## src/rtl/eth_frame_rx.sv

```systemverilog
// Post-SFD Ethernet receiver: assembles 2/4/8-bit beats into bytes, filters on destination
// MAC and ethertype, checks the CRC-32 residue and delivers payload with the FCS held back.
module eth_frame_rx #(
    parameter int          DATA_WIDTH       = 2,
    parameter logic [47:0] MAC_ADDR         = 48'h000000000000,
    parameter bit          ACCEPT_BROADCAST = 1'b1,
    parameter bit          CHECK_ETHERTYPE  = 1'b0,
    parameter logic [15:0] ETHERTYPE        = 16'h0000
) (
    input  logic                  clk,
    input  logic                  rst,
    input  logic                  inclk,
    input  logic [DATA_WIDTH-1:0] in,
    output logic                  outclk,
    output logic [7:0]            out,
    output logic                  ethertype_outclk,
    output logic [15:0]           ethertype_out,
    output logic                  done,
    output logic                  err,
    output logic                  dropped
);
    localparam int          BEATS       = 8 / DATA_WIDTH;
    localparam logic [1:0]  BEAT_LAST   = 2'(BEATS - 1);
    localparam logic [31:0] CRC_POLY    = 32'hEDB88320;
    localparam logic [31:0] CRC_INIT    = 32'hFFFFFFFF;
    localparam logic [31:0] CRC_RESIDUE = 32'hDEBB20E3;

    typedef enum logic [2:0] {
        S_IDLE, S_MAC_DST, S_MAC_SRC, S_ETHERTYPE, S_PAYLOAD, S_DROP
    } state_t;

    function automatic logic [31:0] crc_step(input logic [31:0] c, input logic [DATA_WIDTH-1:0] d);
        logic [31:0] r;
        r = c;
        for (int i = 0; i < DATA_WIDTH; i++)
            r = (r >> 1) ^ ((r[0] ^ d[i]) ? CRC_POLY : 32'h0);
        return r;
    endfunction

    function automatic logic [10:0] sat_inc(input logic [10:0] v);
        return (v == 11'h7FF) ? v : v + 11'd1;
    endfunction

    state_t      state;
    logic        wait_low;
    logic [1:0]  beat_cnt;
    logic [10:0] byte_cnt;
    logic [31:0] crc;
    logic [7:0]  sr;
    logic        mac_ok;
    logic        bc_ok;
    logic [7:0]  et_hi;
    logic [7:0]  hb [4];
    logic [2:0]  hb_cnt;

    logic [7:0]  byte_now;
    logic        byte_done;
    logic [7:0]  mac_byte;
    logic        first_byte;
    logic        mac_ok_n;
    logic        bc_ok_n;

    always_comb begin
        byte_now   = 8'({in, sr} >> DATA_WIDTH);
        byte_done  = (beat_cnt == BEAT_LAST);
        mac_byte   = 8'(MAC_ADDR >> (6'd40 - {byte_cnt[2:0], 3'b000}));
        first_byte = (byte_cnt == 11'd0);
        mac_ok_n   = (first_byte | mac_ok) & (byte_now == mac_byte);
        bc_ok_n    = (first_byte | bc_ok) & (byte_now == 8'hFF);
    end

    always_ff @(posedge clk) begin
        outclk           <= 1'b0;
        ethertype_outclk <= 1'b0;
        done             <= 1'b0;
        if (rst) begin
            state         <= S_IDLE;
            wait_low      <= 1'b1;
            beat_cnt      <= 2'd0;
            byte_cnt      <= 11'd0;
            crc           <= CRC_INIT;
            hb_cnt        <= 3'd0;
            mac_ok        <= 1'b0;
            bc_ok         <= 1'b0;
            err           <= 1'b0;
            dropped       <= 1'b0;
            out           <= 8'h00;
            ethertype_out <= 16'h0000;
        end else if (state != S_IDLE && !inclk) begin
            done     <= 1'b1;
            err      <= (crc != CRC_RESIDUE) || (byte_cnt < 11'd18) || (beat_cnt != 2'd0);
            dropped  <= (state == S_DROP);
            state    <= S_IDLE;
            beat_cnt <= 2'd0;
            byte_cnt <= 11'd0;
            crc      <= CRC_INIT;
            hb_cnt   <= 3'd0;
        end else if (state == S_IDLE && (wait_low || !inclk)) begin
            // After an abort, the remainder of the interrupted frame is skipped.
            if (!inclk)
                wait_low <= 1'b0;
        end else begin
            crc      <= crc_step(crc, in);
            sr       <= byte_now;
            beat_cnt <= byte_done ? 2'd0 : beat_cnt + 2'd1;
            if (state == S_IDLE)
                state <= S_MAC_DST;
            if (byte_done) begin
                byte_cnt <= sat_inc(byte_cnt);
                case (state)
                    S_IDLE, S_MAC_DST: begin
                        mac_ok <= mac_ok_n;
                        bc_ok  <= bc_ok_n;
                        if (byte_cnt == 11'd5)
                            state <= (mac_ok_n || (ACCEPT_BROADCAST && bc_ok_n)) ? S_MAC_SRC : S_DROP;
                    end
                    S_MAC_SRC: begin
                        if (byte_cnt == 11'd11)
                            state <= S_ETHERTYPE;
                    end
                    S_ETHERTYPE: begin
                        if (byte_cnt == 11'd12) begin
                            et_hi <= byte_now;
                        end else begin
                            ethertype_out    <= {et_hi, byte_now};
                            ethertype_outclk <= 1'b1;
                            state <= (CHECK_ETHERTYPE && ({et_hi, byte_now} != ETHERTYPE)) ? S_DROP : S_PAYLOAD;
                        end
                    end
                    S_PAYLOAD: begin
                        // Four-byte holdback keeps the trailing FCS off the output.
                        if (hb_cnt == 3'd4) begin
                            out    <= hb[0];
                            outclk <= 1'b1;
                            hb[0]  <= hb[1];
                            hb[1]  <= hb[2];
                            hb[2]  <= hb[3];
                            hb[3]  <= byte_now;
                        end else begin
                            hb[hb_cnt[1:0]] <= byte_now;
                            hb_cnt          <= hb_cnt + 3'd1;
                        end
                    end
                    default: ;
                endcase
            end
        end
    end
endmodule

```

## config.mk

```make
export PLATFORM = ihp-sg13g2
export DESIGN_NAME = eth_frame_rx
export DESIGN_NICKNAME = d
export VERILOG_FILES = /design/src/rtl/eth_frame_rx.sv
export SDC_FILE = /design/constraint.sdc
export NUM_CORES = 1
export LEC_CHECK = 0
export ABC_CLOCK_PERIOD_IN_PS = 1300
export BUFFER_PORTS_ARGS = -buffer_cell sg13g2_buf_2
export CORE_MARGIN = 20
export CORE_UTILIZATION = 54
export DETAILED_ROUTE_END_ITERATION = 12
export GPL_TIMING_DRIVEN = 0
export PLACE_DENSITY = 0.79
export SLEW_MARGIN = 10
export SYNTH_ARGS = -nofsm -noshare
export SYNTH_HDL_FRONTEND = slang
export SYNTH_SLANG_ARGS = --single-unit
```

## constraint.sdc

```tcl
create_clock -name clk -period 1.3 [get_ports clk]
set_input_delay 0.195 -clock clk [delete_from_list [all_inputs] [get_ports clk]]
set_output_delay 0.195 -clock clk [all_outputs]
set_load 0.005 [all_outputs]
```

==> impl_metrics.py, run 1 <==
metrics = {
    "worst_hold_path": {
        "min-delay-path-class": "in2reg",
        "worstHoldPathCells": 2,
        "min_to": "sr[7]$_DFFE_PP_",
        "hp-start": "in[1]",
    },
    "clocking": {
        "clock_path_buffers": 3,
        "postCtsHoldBufs": 0,
        "root_buffer": "buf_8",
        "clk_pin_slew_worst_paths_ns": 0.03,
        "clk_latency_ns": 0.36,
        "cts_tree": "built",
        "cts_sinks": 129,
        "cts_buffers": 49,
        "htreeDepth": 5,
    },
    "placement": {
        "placed_area_um2": 12800,
        "gp_congestion": 0.455,
        "dp_cells": 850,
        "portBuffers": 29,
        "hpwl_um": 14500,
    },
    "critical_path": {
        "r2r-end": "hb[0][1]$_DFFE_PP_",
        "r2r_setup_slack_ns": -0.08,
        "reg2reg_from": "state[0]$_SDFFE_PP0N_",
        "slowest_stage": "dfrbpq_2",
        "worst_setup_path_start_kind": "flip-flop",
        "path_cells": "buf_8 > buf_16 > or3_1 > a21oi_2 > buf_2 > buf_8 > nand3_1 > buf_8 > nand2_2 > nand2_2",
        "cp_max_fo": 8,
        "cp-end-kind": "flip-flop",
        "path_class": "reg2reg",
        "cp.required_ns": 1.53,
        "max_stage_delay_ns": 0.19,
        "cpMostUsedCell": "buf_8",
        "cp.arrival_ns": 1.62,
        "worst_r2r_path_depth": 10,
    },
    "yosys": {
        "synth_seq_cells": 129,
        "synthFlopType": "dfrbpq_1",
        "syn_area_um2": 11300,
        "yosysWarningCount": 1,
        "syn_inst": 654,
        "yosysSeqAreaShare_pct": 56.0,
        "syn_area_per_cell_um2": 17.2,
        "synth.distinct_cells": 31,
    },
    "detailed_routing": {
        "firstDrtPassIters": 5,
        "routed_wl_um": 25200,
        "ant_nets": 0,
        "drtIter0Drc": 438,
        "wl_per_cell_um": 26.8,
        "dr_total_vias": 5682,
        "viasPerCell": 6.05,
        "drc_errors": 0,
    },
    "floorplanning": {
        "fp.dieW_um": 185,
        "coreArea_um2": 20100,
        "die_y_um": 185,
        "rows": 37,
        "taps": 0,
        "die_area_um2": 34100,
        "ios": 34,
        "initial_utilization_pct": 56.0,
    },
    "power_and_ir_drop": {
        "p_int_w": 0.00947,
        "switching_share_pct": 18.0,
        "p_total_w": 0.0116,
        "pwr-share-comb_pct": 7.1,
        "vdd_drop_max_mv": 10.9,
        "power_frac_clock_pct": 44.5,
        "p_per_area_nw_per_um2": 747,
        "p_seq_share_pct": 48.4,
        "leakage_nw": 436,
        "p_switching_w": 0.00208,
    },
    "cells_and_area": {
        "final_cell_mix": "tiehi (129), dfrbpq_1 (121), nand2_1 (105), buf_1 (70), buf_8 (57)",
        "fillers": 752,
        "seqCellArea_um2": 6330,
        "finalNonFillerCells": 939,
        "diodes": 0,
        "drive_gt1_share_pct": 22.0,
        "area_delta_synth_final_pct": 37.1,
        "layout_commonest_cell": "tiehi",
        "stdcell_area_um2": 15500,
        "multi_input_area_um2": 4480,
        "nNetsFinal": 945,
    },
    "global_routing": {
        "overflow": 0,
        "grt_max_degree": 17,
        "grt_util_all_layers_pct": 9.19,
        "grt_pass1_vias": 5463,
        "antenna_found_initial": 0,
        "grt_first_pass_wirelength_um": 36200,
    },
    "run": {
        "drv_cap": 0,
    },
    "outcome": {
        "status": "complete, but fails checks",
        "violations": "fanout limit, setup timing",
    },
    "sta": {
        "drv_fanout": 1,
        "skew_ns": 0.00972,
        "period_needed_ns": 1.38,
        "setup_violations": 46,
        "grt_setup_unrepaired": "yes",
        "timing.slew.headroom_pct": 87.2,
        "fin_ws_ns": -0.0814,
        "hold_viol_final": 0,
        "hold_slack_ns": 0.0860,
        "finalCritPeriodShare_pct": 106,
        "worstMarginPinSlew_ns": 0.321,
        "drv_slew": 0,
        "clock.fmax_mhz": 724,
    },
}
worst max-delay path by stage:
stage,startpoint,endpoint,cells after the start,slack (ns)
after floorplan,state[2]$_SDFFE_PP0N_,hb[2][0]$_DFFE_PP_,8,0.09
after global placement,state[2]$_SDFFE_PP0N_,hb[2][6]$_DFFE_PP_,8,-0.09
after detailed placement,state[2]$_SDFFE_PP0N_,hb[1][2]$_DFFE_PP_,12,-0.51
after CTS,state[2]$_SDFFE_PP0N_,hb[1][2]$_DFFE_PP_,11,-0.04
after global routing,state[0]$_SDFFE_PP0N_,hb[0][2]$_DFFE_PP_,10,-0.16
final,state[0]$_SDFFE_PP0N_,hb[0][1]$_DFFE_PP_,10,-0.08
kinds of logic after synthesis:
| group | share of synthesized area, % |
|---|---|
| XOR/XNOR | 4.25 |
| AND/OR/NAND/NOR | 20.4 |
| other | 0.0643 |
| multiplexers | 3.54 |
| flip-flops | 56.0 |
| AO/OA/AOI/OAI | 9.26 |
| buffers and inverters | 6.50 |
synth_stat cells (3+ instances only):
cell | count | area (um^2)
xnor2_1 | 24 | 348
dfrbpq_1 | 129 | 6320
nor4_1 | 18 | 196
nor2b_1 | 8 | 72.6
buf_8 | 3 | 70.8
a22oi_1 | 26 | 282
inv_1 | 37 | 201
buf_1 | 31 | 225
or3_1 | 4 | 50.8
nor3_1 | 8 | 72.6
and2_1 | 6 | 54.4
nor2_1 | 24 | 174
nand2b_1 | 10 | 90.7
nor4_2 | 3 | 65.3
a21oi_1 | 41 | 372
a221oi_1 | 5 | 72.6
nand3_1 | 37 | 336
or2_1 | 5 | 45.4
buf_4 | 5 | 72.6
o21ai_1 | 35 | 318
xor2_1 | 9 | 131
mux2_1 | 22 | 399
nand4_1 | 11 | 120
buf_2 | 18 | 163
nand2_1 | 127 | 922
registers in the layout, summed over array words and instances, names as in the netlist:
| signal | cells |
|---|---|
| beat_cnt | 2 |
| wait_low | 1 |
| state | 3 |
| outclk | 1 |
| bc_ok | 1 |
| hb_cnt | 3 |
| done | 1 |
| out | 8 |
| hb | 32 |
| err | 1 |
| dropped | 1 |
| crc | 32 |
| byte_cnt | 11 |
| ethertype_outclk | 1 |
| mac_ok | 1 |
| sr | 6 |
| ethertype_out | 16 |
| et_hi | 8 |
per-stage QoR:
stage	TNS, ns	setup slack [ns]	utilization [%]
2_1_floorplan	0	0.0864	-
3_3_place_gp	-2.96	-0.0893	61.9
3_5_place_dp	-31.60	-0.514	63.3
4_1_cts	-0.429	-0.0376	74.2
5_1_grt	-7.60	-0.160	76.8
6_report	-1.70	-0.0814	76.8
layout make-up:
type	count	share of cell area, %
clock inverter	1	0.0352
multi-input combinational	430	29.0
clock buffer	49	9.73
timing repair buffer	119	9.04
tie	129	6.05
buffer	45	3.91
inverter	37	1.30
sequential	129	41.0
power groups by stage:
stage	clock, W	combinational, W	sequential (W)
global route	0.00535	0.000898	0.00561
global placement	0	0.000603	0.00562
finish	0.00514	0.000815	0.00560
CTS	0.00513	0.000717	0.00559
floorplan	0	0.000473	0.00560
detailed placement	0	0.000675	0.00562
routing by layer:
metal | wire (um) | vias up | GRT usage, %
Metal1 | - | 2753 | -
Metal2 | 14300 | 2619 | 26.0
Metal3 | 8760 | 310 | 11.8
Metal4 | 2160 | 0 | 0.746
Metal5 | 0 | - | 0
critical path: cells and delay by family, from the launching register on:
family                 cells  cell delay (ns)
AND/OR/NAND/NOR            4             0.43
flip-flops                 1             0.19
AO/OA/AOI/OAI              1             0.12
buffers and inverters      5             0.51
repair_timing:
| item | CTS | global route |
|---|---|---|
| pin swaps | 25 | 34 |
| gates resized for setup | 85 | 77 |
| hold endpoints to repair | 0 | 0 |
| setup buffers | 33 | 21 |
| endpoints found under the setup margin | 108 | 112 |
Note: power is estimated with default switching activity, not from simulation.
==> run 2, diff against run 1 <==
- CORE_ASPECT_RATIO: not set -> 1.2
==> run 2 against run 1 <==
  * The run still ends with fanout limit, setup timing unresolved
  * Sequential share of layout area fell by 0.41 points
  * Global-route usage rose by 0.10 points
  * Critical path depth did not move
  * Worst hold slack got worse by 0.039 ns
  * Count of clock-buffer cells in the layout did not move
  * Worst setup slack got worse by 0.022 ns
  * Via count fell by 0.70%
  * Clock skew fell by 0.0012 ns
  * Routed wire length fell by 4.3%
  * Register-to-register slack got worse by 0.02 ns
  * Final cell count rose by 1.8%
  * Fmax fell by 1.6%
  * Largest power group unchanged
==> impl_metrics.py, run 2 (synthesis gave the netlist of run 1 again) <==
metrics = {
    "detailed_routing": {
        "wl_metal4_um": 1680,
        "viasPerCell": 5.90,
        "drtIter0Drc": 324,
        "drc_errors": 0,
        "route.metal3.wl_um": 8520,
        "wl_per_cell_um": 25.2,
        "firstDrtPassIters": 4,
        "metal2Wirelength_um": 13900,
        "ant_nets": 0,
        "dr_total_vias": 5642,
        "routed_wl_um": 24100,
    },
    "sta": {
        "drv_fanout": 1,
        "tns_ns": -1.19,
        "worstMarginPinSlew_ns": 0.326,
        "finalCritPeriodShare_pct": 108,
        "timing.slew.headroom_pct": 87.0,
        "drv_slew": 0,
        "setup_violations": 27,
        "clock.fmax_mhz": 712,
        "grt_setup_unrepaired": "yes",
        "hold_viol_final": 0,
        "fin_ws_ns": -0.104,
        "skew_ns": 0.00851,
        "period_needed_ns": 1.40,
    },
    "floorplanning": {
        "fp.dieW_um": 172,
        "rows": 41,
        "die_area_um2": 34100,
        "initial_utilization_pct": 55.3,
        "die_y_um": 198,
        "ios": 34,
        "coreArea_um2": 20400,
        "taps": 0,
    },
    "cells_and_area": {
        "diodes": 0,
        "multi_input_area_um2": 4430,
        "fillers": 763,
        "final_cell_mix": "tiehi (129), dfrbpq_1 (119), nand2_1 (113), buf_1 (79), buf_8 (64)",
        "layout_commonest_cell": "tiehi",
        "finalNonFillerCells": 956,
        "drive_gt1_share_pct": 21.4,
        "seqCellArea_um2": 6340,
        "nNetsFinal": 962,
        "reg_top3": "crc: 32 flops, hb: 32 flops, ethertype_out: 16 flops",
        "area_delta_synth_final_pct": 38.5,
    },
    "power_and_ir_drop": {
        "p_int_w": 0.00951,
        "p_per_area_nw_per_um2": 742,
        "p_seq_share_pct": 48.3,
        "p_switching_w": 0.00208,
        "power_frac_clock_pct": 44.3,
        "leakage_nw": 445,
        "vdd_drop_max_mv": 10.8,
        "pwr-share-comb_pct": 7.4,
        "switching_share_pct": 18.0,
    },
    "critical_path": {
        "cp_max_fo": 8,
        "worst_r2r_path_depth": 10,
        "slowest_stage": "dfrbpq_2",
        "path_class": "reg2reg",
        "cp.required_ns": 1.54,
        "max_stage_delay_ns": 0.19,
        "cp-end-kind": "flip-flop",
        "path_cells": "buf_1 > nor3_2 > o21ai_1 > buf_2 > buf_8 > nor4_2 > buf_4 > or2_1 > buf_8 > o21ai_1",
        "worst_setup_path_start_kind": "flip-flop",
        "cp.arrival_ns": 1.64,
    },
    "clocking": {
        "root_buffer": "buf_8",
        "postCtsHoldBufs": 0,
        "clk_latency_ns": 0.37,
        "clock_path_buffers": 3,
        "htreeDepth": 5,
        "cts_tree": "built",
        "cts_sinks": 129,
        "clk_pin_slew_worst_paths_ns": 0.02,
        "cts_buffers": 49,
    },
    "placement": {
        "gp_congestion": 0.455,
        "portBuffers": 29,
        "hpwl_um": 14400,
        "dp_cells": 850,
    },
    "global_routing": {
        "grt_first_pass_wirelength_um": 36100,
        "grt_max_degree": 17,
        "overflow": 0,
        "antenna_found_initial": 0,
        "grt_util_all_layers_pct": 9.29,
        "grt_pass1_vias": 5418,
    },
    "outcome": {
        "status": "complete, but fails checks",
        "violations": "fanout limit, setup timing",
    },
    "run": {
        "drv_cap": 0,
    },
    "worst_hold_path": {
        "worstHoldPathCells": 4,
        "min-delay-path-class": "in2reg",
    },
}
run 2: changes by cell type in the layout (fill, tap and decap cells not counted), sizes merged:
cell / previous run / this run
buf: 213 / 230
run 2: metal layers:
layer	vias to the layer above	part of all wire (%)	global-route usage (%)
Metal1	2790	-	-
Metal2	2601	58	25.8
Metal5	-	0	0
Metal4	0	7.0	0.610
Metal3	251	35	12.3
run 2: worst paths after layout:
path	startpoint	to	slack [ns]
min	inclk	dropped$_SDFFE_PP0P_	0.05
min reg2reg	ethertype_out[9]$_SDFFE_PP0P_	ethertype_out[9]$_SDFFE_PP0P_	0.29
max	state[0]$_SDFFE_PP0N_	hb[2][2]$_DFFE_PP_	-0.10
max reg2reg	state[0]$_SDFFE_PP0N_	hb[2][2]$_DFFE_PP_	-0.10
run 2: final cells by class:
cell class / instances / share of cell area (%)
buffer: 49 / 4.20
clock buffer: 49 / 9.63
clock inverter: 1 / 0.0348
inverter: 37 / 1.29
multi-input combinational: 430 / 28.3
sequential: 129 / 40.6
tie: 129 / 5.99
timing repair buffer: 132 / 9.97
run 2: what timing repair did:
action	in CTS	in global routing
setup buffers	35	34
gates resized for setup	97	70
pin swaps	29	41
setup endpoints to repair	114	110
run 2: worst max-delay path: cells and delay by family, from the launching register on:
kind	cells	cell delay, ns
AND/OR/NAND/NOR	3	0.40
buffers and inverters	5	0.53
flip-flops	1	0.19
AO/OA/AOI/OAI	2	0.16
run 2: power groups by stage:
stage / Combinational (W) / Clock [W] / Sequential (W)
CTS: 0.000738 / 0.00512 / 0.00559
detailed placement: 0.000680 / 0 / 0.00563
floorplan: 0.000473 / 0 / 0.00560
global route: 0.000935 / 0.00534 / 0.00561
finish: 0.000860 / 0.00514 / 0.00560
global placement: 0.000602 / 0 / 0.00562
run 2: per-stage QoR:
stage	setup WS [ns]	instance area (um^2)	power (W)	hold WS (ns)	util (%)
final	-0.104	15600	0.0116	0.0466	76.7
after global routing	-0.177	15600	0.0119	0.0461	76.7
after CTS	-0.0309	15100	0.0114	0.0233	74.2
after detailed placement	-0.528	12800	0.00631	0.280	62.6
after global placement	-0.0810	12500	0.00622	0.275	61.2
after floorplan	0.0864	12200	0.00607	0.266	-
==> run 3, diff against run 2 <==
- REMOVE_ABC_BUFFERS: not set -> 1
==> run 3 against run 2 <==
  * The run still ends with fanout limit, setup timing unresolved
  * Routed wire length rose by 6.0%
  * Critical path type unchanged
  * Clock power barely moved
  * Sequential power barely moved
  * First-iteration DRC count rose by 17%
  * Non-clock buffer count fell by 25
  * Critical endpoint is now hb[2][3]$_DFFE_PP_
  * Total power fell by 0.77%
  * Worst setup slack got worse by 0.056 ns
==> impl_metrics.py, run 3 (synthesis gave the netlist of run 1 again) <==
metrics = {
    "sta": {
        "drv_slew": 0,
        "setup_violations": 53,
        "period_needed_ns": 1.46,
        "skew_ns": 0.0183,
        "fin_ws_ns": -0.160,
        "hold_slack_ns": 0.0545,
        "timing.slew.headroom_pct": 89.6,
        "grt_setup_unrepaired": "yes",
        "worstMarginPinSlew_ns": 0.260,
        "drv_fanout": 1,
        "finalCritPeriodShare_pct": 112,
        "hold_viol_final": 0,
        "clock.fmax_mhz": 685,
    },
    "power_and_ir_drop": {
        "power_frac_clock_pct": 44.5,
        "p_switching_w": 0.00206,
        "leakage_nw": 471,
        "switching_share_pct": 17.9,
        "pwr-share-comb_pct": 6.6,
        "vdd_drop_max_mv": 10.1,
        "p_seq_share_pct": 48.9,
        "p_per_area_nw_per_um2": 772,
        "p_total_w": 0.0115,
        "p_int_w": 0.00944,
    },
    "clocking": {
        "htreeDepth": 5,
        "cts_buffers": 49,
        "cts_sinks": 129,
        "cts_tree": "built",
        "clk_pin_slew_worst_paths_ns": 0.02,
        "clock_path_buffers": 3,
        "postCtsHoldBufs": 0,
        "root_buffer": "buf_8",
        "clk_latency_ns": 0.37,
    },
    "critical_path": {
        "path_class": "reg2reg",
        "worst_setup_path_start_kind": "flip-flop",
        "cp.arrival_ns": 1.70,
        "cp.required_ns": 1.54,
        "cp-end-kind": "flip-flop",
        "cp_max_fo": 8,
    },
    "cells_and_area": {
        "area_delta_synth_final_pct": 32.0,
        "layout_commonest_cell": "tiehi",
        "diodes": 0,
        "final_cell_mix": "tiehi (129), nand2_1 (126), dfrbpq_1 (123), buf_2 (65), buf_1 (65)",
        "final_util_pct": 73.1,
        "nNetsFinal": 937,
        "reg_top3": "crc: 32 flops, hb: 32 flops, ethertype_out: 16 flops",
        "drive_gt1_share_pct": 18.4,
    },
    "floorplanning": {
        "taps": 0,
        "die_y_um": 198,
        "ios": 34,
        "fp.dieW_um": 172,
        "die_area_um2": 34100,
        "coreArea_um2": 20400,
        "rows": 41,
        "initial_utilization_pct": 55.3,
    },
    "detailed_routing": {
        "drtIter0Drc": 379,
        "ant_nets": 0,
        "firstDrtPassIters": 5,
        "drc_errors": 0,
        "wl_per_cell_um": 27.4,
        "routed_wl_um": 25500,
        "dr_total_vias": 5815,
        "viasPerCell": 6.25,
    },
    "global_routing": {
        "grt_pass1_vias": 5448,
        "grt_util_all_layers_pct": 9.48,
        "antenna_found_initial": 0,
        "grt_max_degree": 17,
        "overflow": 0,
        "grt_first_pass_wirelength_um": 36900,
    },
    "placement": {
        "hpwl_um": 14400,
        "portBuffers": 33,
        "gp_congestion": 0.459,
    },
    "outcome": {
        "violations": "fanout limit, setup timing",
        "status": "complete, but fails checks",
    },
    "worst_hold_path": {
        "min-delay-path-class": "in2reg",
    },
    "run": {
        "drv_cap": 0,
    },
}
## run 3: cell count changes in the layout (fill, tap and decap cells not counted), moves of 8 or more
cell,delta
a21oi_1,+8
buf_8,-18
nand2_1,+13
nand2_2,-13
buf_2,+9
a21oi_2,-8
buf_1,-14
## run 3: final cells by class
type | count | area, um^2
fill | 802 | 5490
inverter | 37 | 201
tie | 129 | 936
multi-input combinational | 430 | 4360
sequential | 129 | 6330
clock buffer | 49 | 1500
timing repair buffer | 156 | 1560
clock inverter | 1 | 5.44
## run 3: critical path, stage by stage (launching register included)
cell      delay (ns)
dfrbpq_2        0.20
buf_8           0.09
nor3_2          0.11
o21ai_1         0.11
buf_4           0.11
buf_8           0.07
nor4_2          0.17
buf_4           0.17
or2_2           0.14
buf_1           0.10
o21ai_1         0.05
## run 3: layer usage
layer   vias to the layer above  routed length, um  track usage, %
Metal2                     2712              14100            26.9
Metal3                      342               8870            11.9
Metal1                     2748                  -               -
Metal4                       13               2560           0.769
Metal5                        -                 36               0
## run 3: what timing repair did
item | in CTS | in global routing
setup endpoints to repair | 120 | 95
pin swaps | 21 | 22
hold endpoints to repair | 0 | 0
setup buffers | 50 | 27
resized for setup | 57 | 47
## run 3: worst paths after layout
check | start | depth (start not counted) | endpoint | slack (ns)
worst max register to register | state[1]$_SDFFE_PP0N_ | 10 | hb[2][3]$_DFFE_PP_ | -0.16
worst max-delay path | state[1]$_SDFFE_PP0N_ | 10 | hb[2][3]$_DFFE_PP_ | -0.16
worst min-delay path | in[0] | 2 | et_hi[6]$_DFFE_PP_ | 0.05
worst min register to register | hb[0][2]$_DFFE_PP_ | 2 | hb[0][2]$_DFFE_PP_ | 0.29
## run 3: power by group through the flow
stage	Combinational (W)	Sequential (W)	Clock, W
global route	0.000820	0.00564	0.00533
floorplan	0.000338	0.00567	0
global placement	0.000418	0.00574	0
detailed placement	0.000597	0.00565	0
finish	0.000754	0.00562	0.00512
CTS	0.000658	0.00561	0.00511
## run 3: metrics by stage
step | std cells | setup TNS (ns) | worst slack (ns) | area, um^2
5_1_grt | 931 | -11.03 | -0.262 | 14900
3_5_place_dp | 815 | -46.57 | -0.874 | 12400
3_3_place_gp | 758 | -102.95 | -2.22 | 12000
6_report | 931 | -2.90 | -0.160 | 14900
4_1_cts | 912 | -0.351 | -0.0388 | 14500
2_1_floorplan | 725 | -37.76 | -1.20 | 11700
